[src/rtl/epc_master.sv]
// epc_master: single-beat EPC bus initiator with a request/response front end,
// a per-transaction rdy timeout and a saturating timeout-error counter.
module epc_master #(
    parameter int TIMEOUT = 255,
    parameter int ERR_W   = 8
) (
    input  logic             clk,
    input  logic             rst,
    input  logic             req_valid,
    output logic             req_ready,
    input  logic             req_rnw,
    input  logic [31:0]      req_addr,
    input  logic [3:0]       req_be,
    input  logic [31:0]      req_wdata,
    output logic             rsp_valid,
    output logic [31:0]      rsp_rdata,
    output logic             rsp_err,
    output logic             busy,
    output logic [ERR_W-1:0] err_cnt,
    output logic             epc_cs_n,
    output logic             epc_rnw,
    output logic [31:0]      epc_addr,
    output logic [3:0]       epc_be,
    output logic             epc_burst,
    output logic [31:0]      epc_wdata,
    input  logic [31:0]      epc_rdata,
    input  logic             epc_rdy
);
    typedef enum logic [1:0] {ST_IDLE, ST_WAIT, ST_RESP} state_t;
    localparam logic [15:0] TO_LAST = 16'(TIMEOUT - 1);
    state_t           state_q, state_d;
    logic [15:0]      cnt_q, cnt_d;
    logic             rnw_q, rnw_d;
    logic [31:0]      addr_q, addr_d;
    logic [3:0]       be_q, be_d;
    logic [31:0]      wdata_q, wdata_d;
    logic [31:0]      rdata_q, rdata_d;
    logic             err_q, err_d;
    logic [ERR_W-1:0] err_cnt_q, err_cnt_d;
    logic             accept;
    // Ready is a decode of the state register, masked while reset is held
    // so it reads 0 in reset and 1 in the first cycle after release.
    assign req_ready = ~rst & (state_q != ST_WAIT);
    assign accept    = req_valid & req_ready;
    assign rsp_valid = state_q == ST_RESP;
    assign busy      = state_q == ST_WAIT;
    assign epc_cs_n  = state_q != ST_WAIT;
    assign epc_rnw   = rnw_q;
    assign epc_addr  = addr_q;
    assign epc_be    = be_q;
    assign epc_wdata = wdata_q;
    assign epc_burst = 1'b0;
    assign rsp_rdata = rdata_q;
    assign rsp_err   = err_q;
    assign err_cnt   = err_cnt_q;
    always_comb begin
        state_d   = state_q;
        cnt_d     = cnt_q;
        rnw_d     = rnw_q;
        addr_d    = addr_q;
        be_d      = be_q;
        wdata_d   = wdata_q;
        rdata_d   = rdata_q;
        err_d     = err_q;
        err_cnt_d = err_cnt_q;
        case (state_q)
            ST_WAIT: begin
                cnt_d = cnt_q + 16'd1;
                // rdy takes priority over a timeout on the same edge
                if (epc_rdy) begin
                    rdata_d = rnw_q ? epc_rdata : 32'd0;
                    err_d   = 1'b0;
                    state_d = ST_RESP;
                end else if (cnt_q == TO_LAST) begin
                    rdata_d   = 32'd0;
                    err_d     = 1'b1;
                    err_cnt_d = (&err_cnt_q) ? err_cnt_q : err_cnt_q + 1'b1;
                    state_d   = ST_RESP;
                end
            end
            default: begin
                state_d = ST_IDLE;
                if (accept) begin
                    state_d = ST_WAIT;
                    cnt_d   = 16'd0;
                    rnw_d   = req_rnw;
                    addr_d  = req_addr;
                    be_d    = req_be;
                    wdata_d = req_rnw ? wdata_q : req_wdata;
                end
            end
        endcase
    end
    always_ff @(posedge clk or posedge rst) begin
        if (rst) begin
            state_q   <= ST_IDLE;
            cnt_q     <= '0;
            rnw_q     <= 1'b0;
            addr_q    <= '0;
            be_q      <= '0;
            wdata_q   <= '0;
            rdata_q   <= '0;
            err_q     <= 1'b0;
            err_cnt_q <= '0;
        end else begin
            state_q   <= state_d;
            cnt_q     <= cnt_d;
            rnw_q     <= rnw_d;
            addr_q    <= addr_d;
            be_q      <= be_d;
            wdata_q   <= wdata_d;
            rdata_q   <= rdata_d;
            err_q     <= err_d;
            err_cnt_q <= err_cnt_d;
        end
    end
endmodule

[config.mk]
export PLATFORM = ihp-sg13g2
export DESIGN_NAME = epc_master
export DESIGN_NICKNAME = d
export VERILOG_FILES = /design/src/rtl/epc_master.sv
export SDC_FILE = /design/constraint.sdc
export NUM_CORES = 1
export LEC_CHECK = 0
export ABC_CLOCK_PERIOD_IN_PS = 4210
export BUFFER_PORTS_ARGS = -buffer_cell sg13g2_buf_2
export CELL_PAD_IN_SITES_DETAIL_PLACEMENT = 0
export CELL_PAD_IN_SITES_GLOBAL_PLACEMENT = 1
export CORE_MARGIN = 20
export CORE_UTILIZATION = 40
export DETAILED_ROUTE_END_ITERATION = 8
export PLACE_DENSITY = 0.8
export SETUP_SLACK_MARGIN = 0.2
export SLEW_MARGIN = 20
export SYNTH_ARGS = -nofsm -noshare
export SYNTH_HDL_FRONTEND = slang
export SYNTH_SLANG_ARGS = --single-unit
[constraint.sdc]
create_clock -name clk -period 4.21 [get_ports clk]
set_clock_uncertainty 0.15 [all_clocks]
set_input_delay 0.842 -clock clk [delete_from_list [all_inputs] [get_ports clk]]
set_output_delay 0.842 -clock clk [all_outputs]
set_load 0.03 [all_outputs]
[ihp-sg13g2_excerpts/config.mk]
# Some lines of ihp-sg13g2/config.mk
# The design's config.mk overrides what is set with ?=.
export DONT_USE_CELLS += \
sg13g2_lgcp_1 \
sg13g2_sighold \
sg13g2_slgcp_1 \
sg13g2_dfrbp_2
export IO_PLACER_V ?= Metal2
export IO_PLACER_H ?= Metal3
export MIN_ROUTING_LAYER    ?= Metal2
export MAX_ROUTING_LAYER    ?= Metal5
[ihp-sg13g2_excerpts/tech.lef]
# Some lines of ihp-sg13g2/lef/sg13g2_tech.lef
LAYER Metal1
  TYPE ROUTING ;
  DIRECTION HORIZONTAL ;
  PITCH 0.42 ;
  WIDTH 0.16 ;
END Metal1
LAYER Metal2
  TYPE ROUTING ;
  DIRECTION VERTICAL ;
  PITCH 0.48 ;
  WIDTH 0.20 ;
END Metal2
LAYER Metal3
  TYPE ROUTING ;
  DIRECTION HORIZONTAL ;
  PITCH 0.42 ;
  WIDTH 0.20 ;
END Metal3
LAYER Metal4
  TYPE ROUTING ;
  DIRECTION VERTICAL ;
  PITCH 0.48 ;
  WIDTH 0.20 ;
END Metal4
LAYER Metal5
  TYPE ROUTING ;
  DIRECTION HORIZONTAL ;
  PITCH 0.42 ;
  WIDTH 0.20 ;
END Metal5
# Some lines of ihp-sg13g2/lef/sg13g2_stdcell.lef
SITE CoreSite
  CLASS CORE ;
  SIZE 0.48 BY 3.78 ;
END CoreSite
[ihp-sg13g2_excerpts/setRC.tcl]
# Some lines of ihp-sg13g2/setRC.tcl
# kohm/um and pF/um, for estimates until the routed wires are extracted.
set_layer_rc -layer Metal2 -resistance 2.53519E-03 -capacitance 1.69121E-04
set_layer_rc -layer Metal3 -resistance 1.54329E-03 -capacitance 1.82832E-04
set_layer_rc -layer Metal4 -resistance 6.31424E-04 -capacitance 1.66454E-04
set_layer_rc -layer Metal5 -resistance 6.84051E-04 -capacitance 8.57431E-05
set_wire_rc -signal -resistance 2.07259E-03 -capacitance 1.73072E-04
set_wire_rc -clock -resistance 2.48603E-03 -capacitance 1.44812E-04
[ihp-sg13g2_excerpts/cells.lib]
/* An excerpt, not the whole library; the values are those that the flow read. It holds, for a
   selection of cell families, the type with the most total area after synthesis of run 1. It also
   covers part of the worst setup path after synthesis of run 1. Delay tables are given for some
   arcs of that path. Where several tables fit an arc's edges, the slowest sets its delay; tables
   that set no delay on this path are left out. Other cells, attributes and tables are omitted. */
/* ihp-sg13g2/lib/sg13g2_stdcell_typ_1p20V_25C.lib */
library (sg13g2_stdcell_typ_1p20V_25C) {
  delay_model : table_lookup;
  capacitive_load_unit (1,pf);
  leakage_power_unit : "1pW";
  time_unit : "1ns";
  voltage_unit : "1V";
  nom_temperature : 25;
  nom_voltage : 1.2;
  operating_conditions (sg13g2_stdcell_typ_1p20V_25C) {
    process : 1;
    temperature : 25;
    voltage : 1.2;
  }
  lu_table_template (TIMING_DELAY_7x7ds1) {
    variable_1 : input_net_transition;
    variable_2 : total_output_net_capacitance;
  }
  cell (sg13g2_a21o_1) {
    area : 12.7008;
    cell_leakage_power : 158.296;
    pin (X) {
      direction : "output";
      function : "((A1*A2)+B1)";
      max_capacitance : 0.3;
    }
    pin (A1) {
      direction : "input";
      capacitance : 0.00271758;
    }
    pin (A2) {
      direction : "input";
      capacitance : 0.00280734;
    }
    pin (B1) {
      direction : "input";
      capacitance : 0.00263163;
    }
  }
  cell (sg13g2_and2_1) {
    area : 9.072;
    cell_leakage_power : 137.61;
    pin (X) {
      direction : "output";
      function : "(A*B)";
      max_capacitance : 0.3;
    }
    pin (A) {
      direction : "input";
      capacitance : 0.00254256;
    }
    pin (B) {
      direction : "input";
      capacitance : 0.00253612;
    }
  }
  cell (sg13g2_buf_2) {
    area : 9.072;
    pin (X) {
      direction : "output";
      function : "A";
      max_capacitance : 0.6;
      timing () {
        related_pin : "A";
        timing_sense : positive_unate;
        timing_type : combinational;
        cell_rise (TIMING_DELAY_7x7ds1) {
          index_1 ("0.0186, 0.0966, 0.174, 0.3294, 0.6408, 1.263, 2.5074");
          index_2 ("0.001, 0.0468, 0.078, 0.1296, 0.216, 0.36, 0.6");
          values ( \
            "0.0560683, 0.126202, 0.169967, 0.241918, 0.362315, 0.562233, 0.895548", \
            "0.0935084, 0.164723, 0.20844, 0.280341, 0.400506, 0.601202, 0.934418", \
            "0.117733, 0.190429, 0.234213, 0.306203, 0.42641, 0.626761, 0.960431", \
            "0.152792, 0.229717, 0.272788, 0.344359, 0.46425, 0.664215, 0.997503", \
            "0.200937, 0.287749, 0.330368, 0.401223, 0.520785, 0.719891, 1.05289", \
            "0.26609, 0.368462, 0.411913, 0.48229, 0.601108, 0.800279, 1.13212", \
            "0.354724, 0.48041, 0.528316, 0.600564, 0.719995, 0.917843, 1.24889" \
          );
        }
      }
    }
    pin (A) {
      direction : "input";
      capacitance : 0.00261926;
    }
  }
  cell (sg13g2_dfrbpq_1) {
    area : 48.9888;
    cell_leakage_power : 510.516;
    pin (Q) {
      direction : "output";
      function : "IQ";
      max_capacitance : 0.3;
    }
    pin (CLK) {
      direction : "input";
      capacitance : 0.00276968;
    }
    pin (D) {
      direction : "input";
      capacitance : 0.00141962;
    }
    pin (RESET_B) {
      direction : "input";
      capacitance : 0.00508666;
    }
    ff (IQ,IQN) {
      clear : "RESET_B'";
      clocked_on : "CLK";
      next_state : "D";
    }
  }
  cell (sg13g2_mux2_1) {
    area : 18.144;
    cell_leakage_power : 246.339;
    pin (X) {
      direction : "output";
      function : "(!S*A0)+(S*A1)";
      max_capacitance : 0.3;
      timing () {
        related_pin : "S";
        timing_sense : negative_unate;
        timing_type : combinational;
        when : "(A0 * !A1)";
        cell_fall (TIMING_DELAY_7x7ds1) {
          index_1 ("0.0186, 0.0966, 0.174, 0.3294, 0.6408, 1.263, 2.5074");
          index_2 ("0.001, 0.0234, 0.039, 0.0648, 0.108, 0.18, 0.3");
          values ( \
            "0.138607, 0.204684, 0.240811, 0.299048, 0.395457, 0.555442, 0.821987", \
            "0.171992, 0.237997, 0.274246, 0.332492, 0.428918, 0.58914, 0.855724", \
            "0.193266, 0.259153, 0.295551, 0.353757, 0.450214, 0.610351, 0.876965", \
            "0.223782, 0.289763, 0.326061, 0.384371, 0.480781, 0.640974, 0.90745", \
            "0.268417, 0.334422, 0.370815, 0.429111, 0.525507, 0.685743, 0.952196", \
            "0.330238, 0.396961, 0.433315, 0.491585, 0.588106, 0.748273, 1.01484", \
            "0.412935, 0.481315, 0.517845, 0.576458, 0.672935, 0.833431, 1.0999" \
          );
        }
      }
    }
    pin (A0) {
      direction : "input";
      capacitance : 0.00278055;
    }
    pin (A1) {
      direction : "input";
      capacitance : 0.00288461;
    }
    pin (S) {
      direction : "input";
      capacitance : 0.00505031;
    }
  }
}
== The excerpt's cells in the synthesized netlist of run 1 ==
Cells by type
  dfrbpq_1: number 128, area of all instances 6270.6 um^2
  mux2_1: number 72, area of all instances 1306.4 um^2
  a21o_1: number 34, area of all instances 431.8 um^2
  and2_1: number 33, area of all instances 299.4 um^2
  buf_2: number 10, area of all instances 90.7 um^2
  types not in the excerpt (27): number 109, area of all instances 1130.4 um^2
  total: number 386, area of all instances 9529.2 um^2

== Cell delays on the worst setup path before layout of run 1 ==
Ideal clock, no wire load.
Start of the path
  kind: input port to flip-flop
  input arrival: 0.8420 ns
Arcs
  inv_1: arc A to Y, edges fall to rise, input transition 0.0000 ns, fanout 130, load capacitance 0.6578 pF, cell delay 1.8272 ns
  nand3_1: arc A to Y, edges rise to fall, input transition 2.6493 ns, fanout 2, load capacitance 0.0077 pF, cell delay 0.4032 ns
  nor2_2: arc B to Y, edges fall to rise, input transition 0.3813 ns, fanout 5, load capacitance 0.0182 pF, cell delay 0.1838 ns
  buf_2: arc A to X, edges rise to rise, input transition 0.1562 ns, fanout 10, load capacitance 0.0510 pF, cell delay 0.1904 ns
  mux2_1: arc S to X, edges rise to fall, input transition 0.1137 ns, fanout 1, load capacitance 0.0014 pF, cell delay 0.1780 ns
At the end point
  arrival time: 3.6244 ns
  required time: 3.9376 ns
  path slack: 0.3132 ns

==> results of run 1 <==
cells by family after synthesis:
logic type / synth area share, %
other cells: 0.0762
simple gates: 10.2
compound gates: 6.25
mux: 13.9
flops: 65.8
xor+xnor: 0.914
buf+inv: 2.80
flip-flops by register name (all words and copies together), names as in the netlist:
name	count
epc_wdata	32
epc_be	4
rsp_err	1
state_q	2
epc_rnw	1
epc_addr	32
rsp_rdata	32
cnt_q	16
err_cnt	8
worst reg2reg max path, stage by stage (launching register included):
cell	delay, ns
dfrbpq_1	0.19
nand2b_2	0.14
and3_1	0.22
buf_1	0.24
buf_1	0.26
buf_1	0.26
mux2_1	0.21
area by class of cell:
class	instances	area, µm²	share of cell area [%]
clock buffers	49	1500	11.5
inverters	6	38.1	0.291
multi-input cells	232	2980	22.8
flip-flops and latches	128	6270	48.0
tie cells	1	7.26	0.0555
repair buffers	258	2270	17.3
power by group through the flow:
stage	clock [mW]	combinational, mW	sequential (mW)
after global placement	0	0.671	2.08
after detailed placement	0	0.679	2.08
after CTS	1.58	0.677	2.07
after floorplan	0	0.187	2.29
after global routing	1.64	0.708	2.09
final	1.56	0.668	2.07
through the flow:
step | hold slack [ns] | utilization [%] | worst slack, ns
after global routing | 0.157 | 56.1 | 1.80
after detailed placement | 0.134 | 49.7 | 1.55
after global placement | 0.130 | 49.7 | 1.60
final | 0.137 | 56.1 | 1.94
after floorplan | 0.120 | - | 0.313
after CTS | 0.142 | 56.1 | 1.95
cell usage after synthesis:
library cell	number	area, µm²
dfrbpq_1	128	6270
mux2_1	72	1310
a21o_1	34	432
and2_1	33	299
nand3_1	16	145
o21ai_1	14	127
nor2_1	11	79.8
buf_2	10	90.7
nand2_1	10	72.6
nand4_1	6	65.3
and3_1	5	63.5
inv_1	5	27.2
a21oi_1	4	36.3
buf_1	4	29.0
buf_8	4	94.3
nand3b_1	3	38.1
nor3_2	3	49.0
xnor2_1	3	43.5
xor2_1	3	43.5
and4_1	2	29.0
nand2b_1	2	18.1
nor2_2	2	21.8
nor2b_1	2	18.1
or2_1	2	18.1
buf_4	1	14.5
inv_4	1	10.9
mux2_2	1	20.0
nand2b_2	1	14.5
nor3_1	1	9.07
nor4_2	1	21.8
or3_1	1	12.7
tielo	1	7.26
how the worst max path moves through the flow:
stage / from / end / slack, ns / cells after the start
final: rst / epc_addr[28] / 1.94 / 8
after global routing: rst / epc_wdata[5] / 1.80 / 8
after CTS: rst / epc_addr[31] / 1.95 / 8
after detailed placement: rst / epc_wdata[5] / 1.55 / 8
after global placement: rst / epc_wdata[1] / 1.60 / 8
after floorplan: rst / epc_wdata[0] / 0.31 / 5
layer usage:
metal   up-vias  track usage [%]  part of all wire [%]
Metal1     2033                -                     -
Metal5        -                0                     0
Metal3       27             12.0                    44
Metal2     1756             18.9                    55
Metal4        0                0                  0.81
==> flow_summary.yaml, run 1 <==
clock_tree:
  clk_path_buf_depth: 3
  htreeDepth: 5
  cts_made_buffers: 49
  cts_tree: "done"
  clkTransAtPathRegs_ns: 0.02
  worstSkewPairLatency_ns: 0.37
  cts_setup_buffers: 0
  cts_resized: 0
  root_buffer: "buf_8"
  cts_hold_buffers: 0
  cts_num_sinks: 128
grt:
  grt_pass1_vias: 4322
  grt_max_degree: 17
  grt.total_usage_pct: 7.53
  antenna_found_initial: 0
  grt_overflow_total: 0
  grt_pass1_wl_um: 31200
setup_path:
  slowest_delay_ns: 0.25
  start_kind: "primary input"
  crit_chain: "buf_2 -> inv_1 -> buf_1 -> buf_1 -> buf_1 -> buf_1 -> buf_1 -> buf_1"
  cp_top_family: "buffers and inverters"
  rrSetupSlack_ns: 2.42
  required_ns: 4.24
  worstPathMaxFanout: 8
  regToRegStartpoint: "state_q[1]"
  cp_common_cell: "buf_1"
  ff2ff_path_depth: 6
  endpoint_kind: "async pin"
  cp_num_buf_inv: 8
  timing.rr.end: "epc_addr[31]"
  cp_slowest_cell: "buf_1"
  cp.arrival_ns: 2.30
  critPathKind: "in2async"
die:
  initial_utilization_pct: 40.9
  tapCellCount: 0
  fp.dieH_um: 194
  die_w_um: 194
  rows: 40
  num_io_pins: 220
  die_area_um2: 37800
  coreArea_um2: 23300
min_path:
  hp-class: "reg2reg"
  hold_depth: 1
  min_to: "err_cnt[5]"
  hp-start: "err_cnt[5]"
power_and_ir_drop:
  pwr-share-comb_pct: 15.5
  cellPowerDensity_nw_per_um2: 329
  total_power_mw: 4.30
  p_int_mw: 3.38
  power.switching_mw: 0.920
  ir_drop_uv: 2320
  p_clk_share_pct: 36.4
  leakage_nw: 752
  p_sw_share_pct: 21.4
  pwr-share-seq_pct: 48.1
routing:
  wl_per_cell_um: 31.4
  metal4RoutedLength_um: 171
  drtIter0Drc: 179
  via_per_inst: 5.66
  drtAntennaViolNets: 0
  drtPass1Iterations: 4
  via_count: 3816
  drc_errors: 0
  wl_metal2_um: 11600
  wirelength_um: 21200
  wl_metal3_um: 9390
flow_run:
  drv_cap: 0
timing:
  worstMarginPinSlew_ns: 0.271
  post-route-period-util_pct: 53.9
  drv_fanout: 1
  slew_viol_final: 0
  max-slew-margin-rel_pct: 89.2
  clock.fmax_mhz: 441
  rsz0062_at_grt: "false"
  fin_crit_ns: 2.27
  setup_tns_ns: 0
  hold_viol: 0
  setup_violations: 0
layout:
  area_growth_syn_to_layout_pct: 37.2
  post-route-cell-area_um2: 13100
  n_antenna_cell: 0
  finalNetCount: 781
  drive_gt1_share_pct: 40.9
  final_cell_mix: "buf_2 (218), dfrbpq_1 (128), mux2_1 (72)"
  layout_commonest_cell: "buf_2"
  final_cells: 674
  n_fill_cell: 1192
synthesis:
  synth.avg_cell_area_um2: 24.7
  yosysSeqAreaShare_pct: 65.8
  synth-seq-cells: 128
  ys_types: 32
  yosysWarnings: 1
  syn_nets: 491
  syn-cell-area_um2: 9530
  syn_inst: 386
run_status:
  violations: "max-fanout violations"
  status: "finished with violations"
placed_design:
  place_area_um2: 11600
  place_inst: 625
  dp_hpwl_um: 17000
  gp_congestion: 0.606
  io_buffers: 218
Power figures use the tool's default switching activity.
==> run 2: changes to the inputs <==
- ABC_CLOCK_PERIOD_IN_PS: 4210 -> 2300
- clock period: 4.21 -> 2.3 ns (I/O delays scaled with it)
==> flow_summary.yaml, run 2 (same netlist as run 1, synthesis figures left out) <==
run_status:
  status: "finished with violations"
  violations: "max-fanout violations"
routing:
  drc_errors: 0
  drtPass1Iterations: 4
  drtAntennaViolNets: 0
  drtIter0Drc: 166
  wirelength_um: 21000
  via_count: 3804
  via_per_inst: 5.63
  wl_per_cell_um: 31.0
layout:
  final_core_util_pct: 56.2
  area_growth_syn_to_layout_pct: 37.5
  finalNetCount: 783
  n_fill_cell: 1211
  n_antenna_cell: 0
  drive_gt1_share_pct: 41.4
  final_cell_mix: "buf_2 (221), dfrbpq_1 (128), mux2_1 (72)"
  layout_commonest_cell: "buf_2"
setup_path:
  required_ns: 2.39
  critPathKind: "reg2reg"
  start_kind: "flip-flop"
  worstPathMaxFanout: 8
  endpoint_kind: "flip-flop"
  cp.arrival_ns: 1.79
grt:
  grt_overflow_total: 0
  grt_max_degree: 17
  grt.total_usage_pct: 7.51
  grt_pass1_vias: 4304
  grt_pass1_wl_um: 31300
  antenna_found_initial: 0
clock_tree:
  cts_hold_buffers: 0
  clkTransAtPathRegs_ns: 0.03
  cts_num_sinks: 128
  cts_setup_buffers: 0
  cts_resized: 0
  clk_path_buf_depth: 3
  cts_tree: "done"
  root_buffer: "buf_8"
  cts_made_buffers: 49
  worstSkewPairLatency_ns: 0.36
  htreeDepth: 5
timing:
  hold_viol: 0
  setup_tns_ns: 0
  drv_fanout: 1
  fin_crit_ns: 1.69
  max-slew-margin-rel_pct: 85.7
  setup_violations: 0
  rsz0062_at_grt: "false"
  clock.fmax_mhz: 591
  holdWs_ns: 0.108
  slew_viol_final: 0
  worstMarginPinSlew_ns: 0.359
  post-route-period-util_pct: 73.5
die:
  die_area_um2: 37800
  coreArea_um2: 23300
  fp.dieH_um: 194
  rows: 40
  num_io_pins: 220
  initial_utilization_pct: 40.9
  tapCellCount: 0
  die_w_um: 194
placed_design:
  io_buffers: 218
  dp_hpwl_um: 16700
  gp_congestion: 0.601
flow_run:
  drv_cap: 0
min_path:
  hp-class: "in2reg"
power_and_ir_drop:
  leakage_nw: 748
  cellPowerDensity_nw_per_um2: 601
  ir_drop_uv: 6130
-- run 2: cell count changes in the layout (fill, tap and decap cells not counted), sizes merged --
cell,delta
buf,+2
-- run 2: area by class of cell --
class,instances,area (µm²),share of cell area [%]
Inverter,6,43.5,0.332
Multi-Input combinational cell,232,2980,22.8
Clock buffer,49,1500,11.5
Tie cell,1,7.26,0.0554
Sequential cell,128,6270,47.9
Timing Repair Buffer,260,2290,17.5
-- run 2: worst max-delay path, stage by stage (launching register included) --
cell and delay [ns]:
dfrbpq_1 0.22, nor4_2 0.19, nand3_1 0.18, nor2_2 0.11, o21ai_1 0.21, buf_1 0.20
buf_1 0.17, a21o_1 0.14
-- run 2: path summary, 6_finish.rpt --
check	from	end	slack [ns]	cells past startpoint
worst max register to register	cnt_q[0]	rsp_rdata[24]	0.61	7
worst min-delay path	epc_rdy	rsp_err	0.11	2
worst max-delay path	cnt_q[0]	rsp_rdata[24]	0.61	7
worst min register to register	err_cnt[1]	err_cnt[1]	0.14	1
min in group asynchronous	rst	epc_rnw	0.34	3
max in group asynchronous	rst	epc_addr[22]	0.86	6
-- run 2: metrics by stage --
stage                     instances  area (µm²)  setup WS [ns]  power, mW
after floorplan                 386        9530          0.384       4.51
after global placement          627       11600          0.524       5.03
after detailed placement        627       11600          0.474       5.05
after CTS                       676       13100          0.587       7.94
after global routing            676       13100          0.393       8.14
final                           676       13100          0.609       7.87
-- run 2: where the power goes --
part / total (mW) / internal, mW / switching [mW]
clock: 2.86 / 2.06 / 0.806
combinational: 1.23 / 0.514 / 0.712
sequential: 3.78 / 3.61 / 0.168
total: 7.87 / 6.18 / 1.69
-- run 2: metal layers --
metal	share of wire [%]	track usage (%)	up-vias	wire length (µm)
Metal5	0	0	-	0
Metal4	1.6	0	0	328
Metal1	-	-	2034	-
Metal3	44	11.9	32	9140
Metal2	55	18.9	1738	11500
==> run 3: changes to the inputs <==
- ABC_CLOCK_PERIOD_IN_PS: 2300 -> 1700
- clock period: 2.3 -> 1.7 ns (I/O delays scaled with it)
==> flow_summary.yaml, run 3 (same netlist as run 1, synthesis figures left out) <==
run_status:
  status: "finished with violations"
  violations: "max-fanout violations"
routing:
  drtAntennaViolNets: 0
  wl_per_cell_um: 31.1
  via_per_inst: 5.56
  drtIter0Drc: 209
  via_count: 3888
  wirelength_um: 21700
  drtPass1Iterations: 4
  drc_errors: 0
setup_path:
  regToRegStartpoint: "cnt_q[13]"
  start_kind: "flip-flop"
  endpoint_kind: "primary output"
  critPathKind: "reg2out"
  worstPathMaxFanout: 7
  required_ns: 1.21
  cp.arrival_ns: 0.93
  rrSetupSlack_ns: 0.29
  timing.rr.end: "err_cnt[6]"
  ff2ff_path_depth: 6
die:
  initial_utilization_pct: 40.9
  num_io_pins: 220
  coreArea_um2: 23300
  fp.dieH_um: 194
  die_w_um: 194
  rows: 40
  tapCellCount: 0
  die_area_um2: 37800
power_and_ir_drop:
  leakage_nw: 739
  cellPowerDensity_nw_per_um2: 797
  ir_drop_uv: 7130
grt:
  grt_pass1_vias: 4388
  grt_pass1_wl_um: 31700
  grt.total_usage_pct: 7.58
  grt_max_degree: 17
  antenna_found_initial: 0
  grt_overflow_total: 0
timing:
  fin_crit_ns: 1.42
  hold_viol: 0
  setup_tns_ns: 0
  post-route-period-util_pct: 83.6
  max-slew-margin-rel_pct: 90.0
  slew_viol_final: 0
  drv_fanout: 1
  holdWs_ns: 0.0198
  setup_violations: 0
  rsz0062_at_grt: "false"
  worstMarginPinSlew_ns: 0.250
  clock.fmax_mhz: 704
layout:
  final_cell_mix: "buf_2 (226), dfrbpq_1 (123), mux2_1 (72)"
  area_growth_syn_to_layout_pct: 40.9
  n_antenna_cell: 0
  drive_gt1_share_pct: 42.6
  finalNetCount: 806
  layout_commonest_cell: "buf_2"
clock_tree:
  cts_num_sinks: 128
  cts_made_buffers: 49
  worstSkewPairLatency_ns: 0.36
  cts_tree: "done"
  clkTransAtPathRegs_ns: 0.02
  clk_path_buf_depth: 3
  htreeDepth: 5
  root_buffer: "buf_8"
flow_run:
  drv_cap: 0
placed_design:
  io_buffers: 218
  dp_hpwl_um: 17200
  gp_congestion: 0.613
min_path:
  hold_depth: 2
  hp-class: "in2reg"
  min_to: "epc_wdata[17]"
  hp-start: "req_wdata[17]"
[run 3: changes by cell type in the layout (fill, tap and decap cells not counted), sizes merged]
cell and delta:
buf +17, dlygate4sd3 +6
[run 3: power by group]
group / switching (mW) / internal [mW]
Clock: 1.09 / 2.78
Sequential: 0.224 / 4.89
Combinational: 0.990 / 0.726
Total: 2.30 / 8.40
[run 3: how the worst max path moves through the flow]
stage,start,endpoint,depth (start not counted)
floorplan,rst,epc_wdata[0],5
global placement,rst,epc_wdata[19],6
detailed placement,rst,epc_wdata[17],6
CTS,cnt_q[0],rsp_rdata[18],7
global route,cnt_q[12],rsp_rdata[13],7
finish,state_q[1],req_ready,5
[run 3: area by class of cell]
| type | instances | area (µm²) |
|---|---|---|
| timing repair buffer | 283 | 2590 |
| multi-input combinational | 232 | 3000 |
| inverter | 6 | 50.8 |
| clock buffer | 49 | 1500 |
| tie | 1 | 7.26 |
| sequential | 128 | 6280 |
| fill | 1164 | 9870 |
[run 3: metal layers]
metal / part of all wire [%] / vias up / routed length [µm] / track usage, %
Metal5: 0.028 / - / 6 / 0
Metal4: 1.0 / 2 / 223 / 0.0836
Metal3: 41 / 29 / 8930 / 11.5
Metal2: 58 / 1775 / 12600 / 19.7
Metal1: - / 2082 / - / -
[run 3: worst max-delay path, cell delays in order, from the launching register on]
cell	delay (ns)
dfrbpq_2	0.18
nand2b_2	0.10
inv_4	0.05
buf_8	0.08
nor2_2	0.04
buf_4	0.11
[run 3: through the flow]
| stage | area (µm²) | util [%] | power (mW) | setup slack (ns) | instances |
|---|---|---|---|---|---|
| final | 13400 | 57.6 | 10.7 | 0.279 | 699 |
| after global routing | 13400 | 57.6 | 11.0 | 0.185 | 699 |
| after CTS | 13200 | 56.8 | 10.7 | 0.200 | 687 |
| after detailed placement | 11700 | 50.3 | 6.85 | 0.127 | 636 |
| after global placement | 11700 | 50.3 | 6.81 | 0.166 | 636 |
| after floorplan | 9540 | - | 6.10 | 0.200 | 386 |
[run 3: timing repair]
action / 4_1_cts / 5_1_grt
endpoints found under the setup margin: 3 / 43
setup buffers: 1 / 7
resized for setup: 1 / 14
hold buffers: 1 / 5
pin swaps: 0 / 9
hold endpoints to repair: 1 / 5
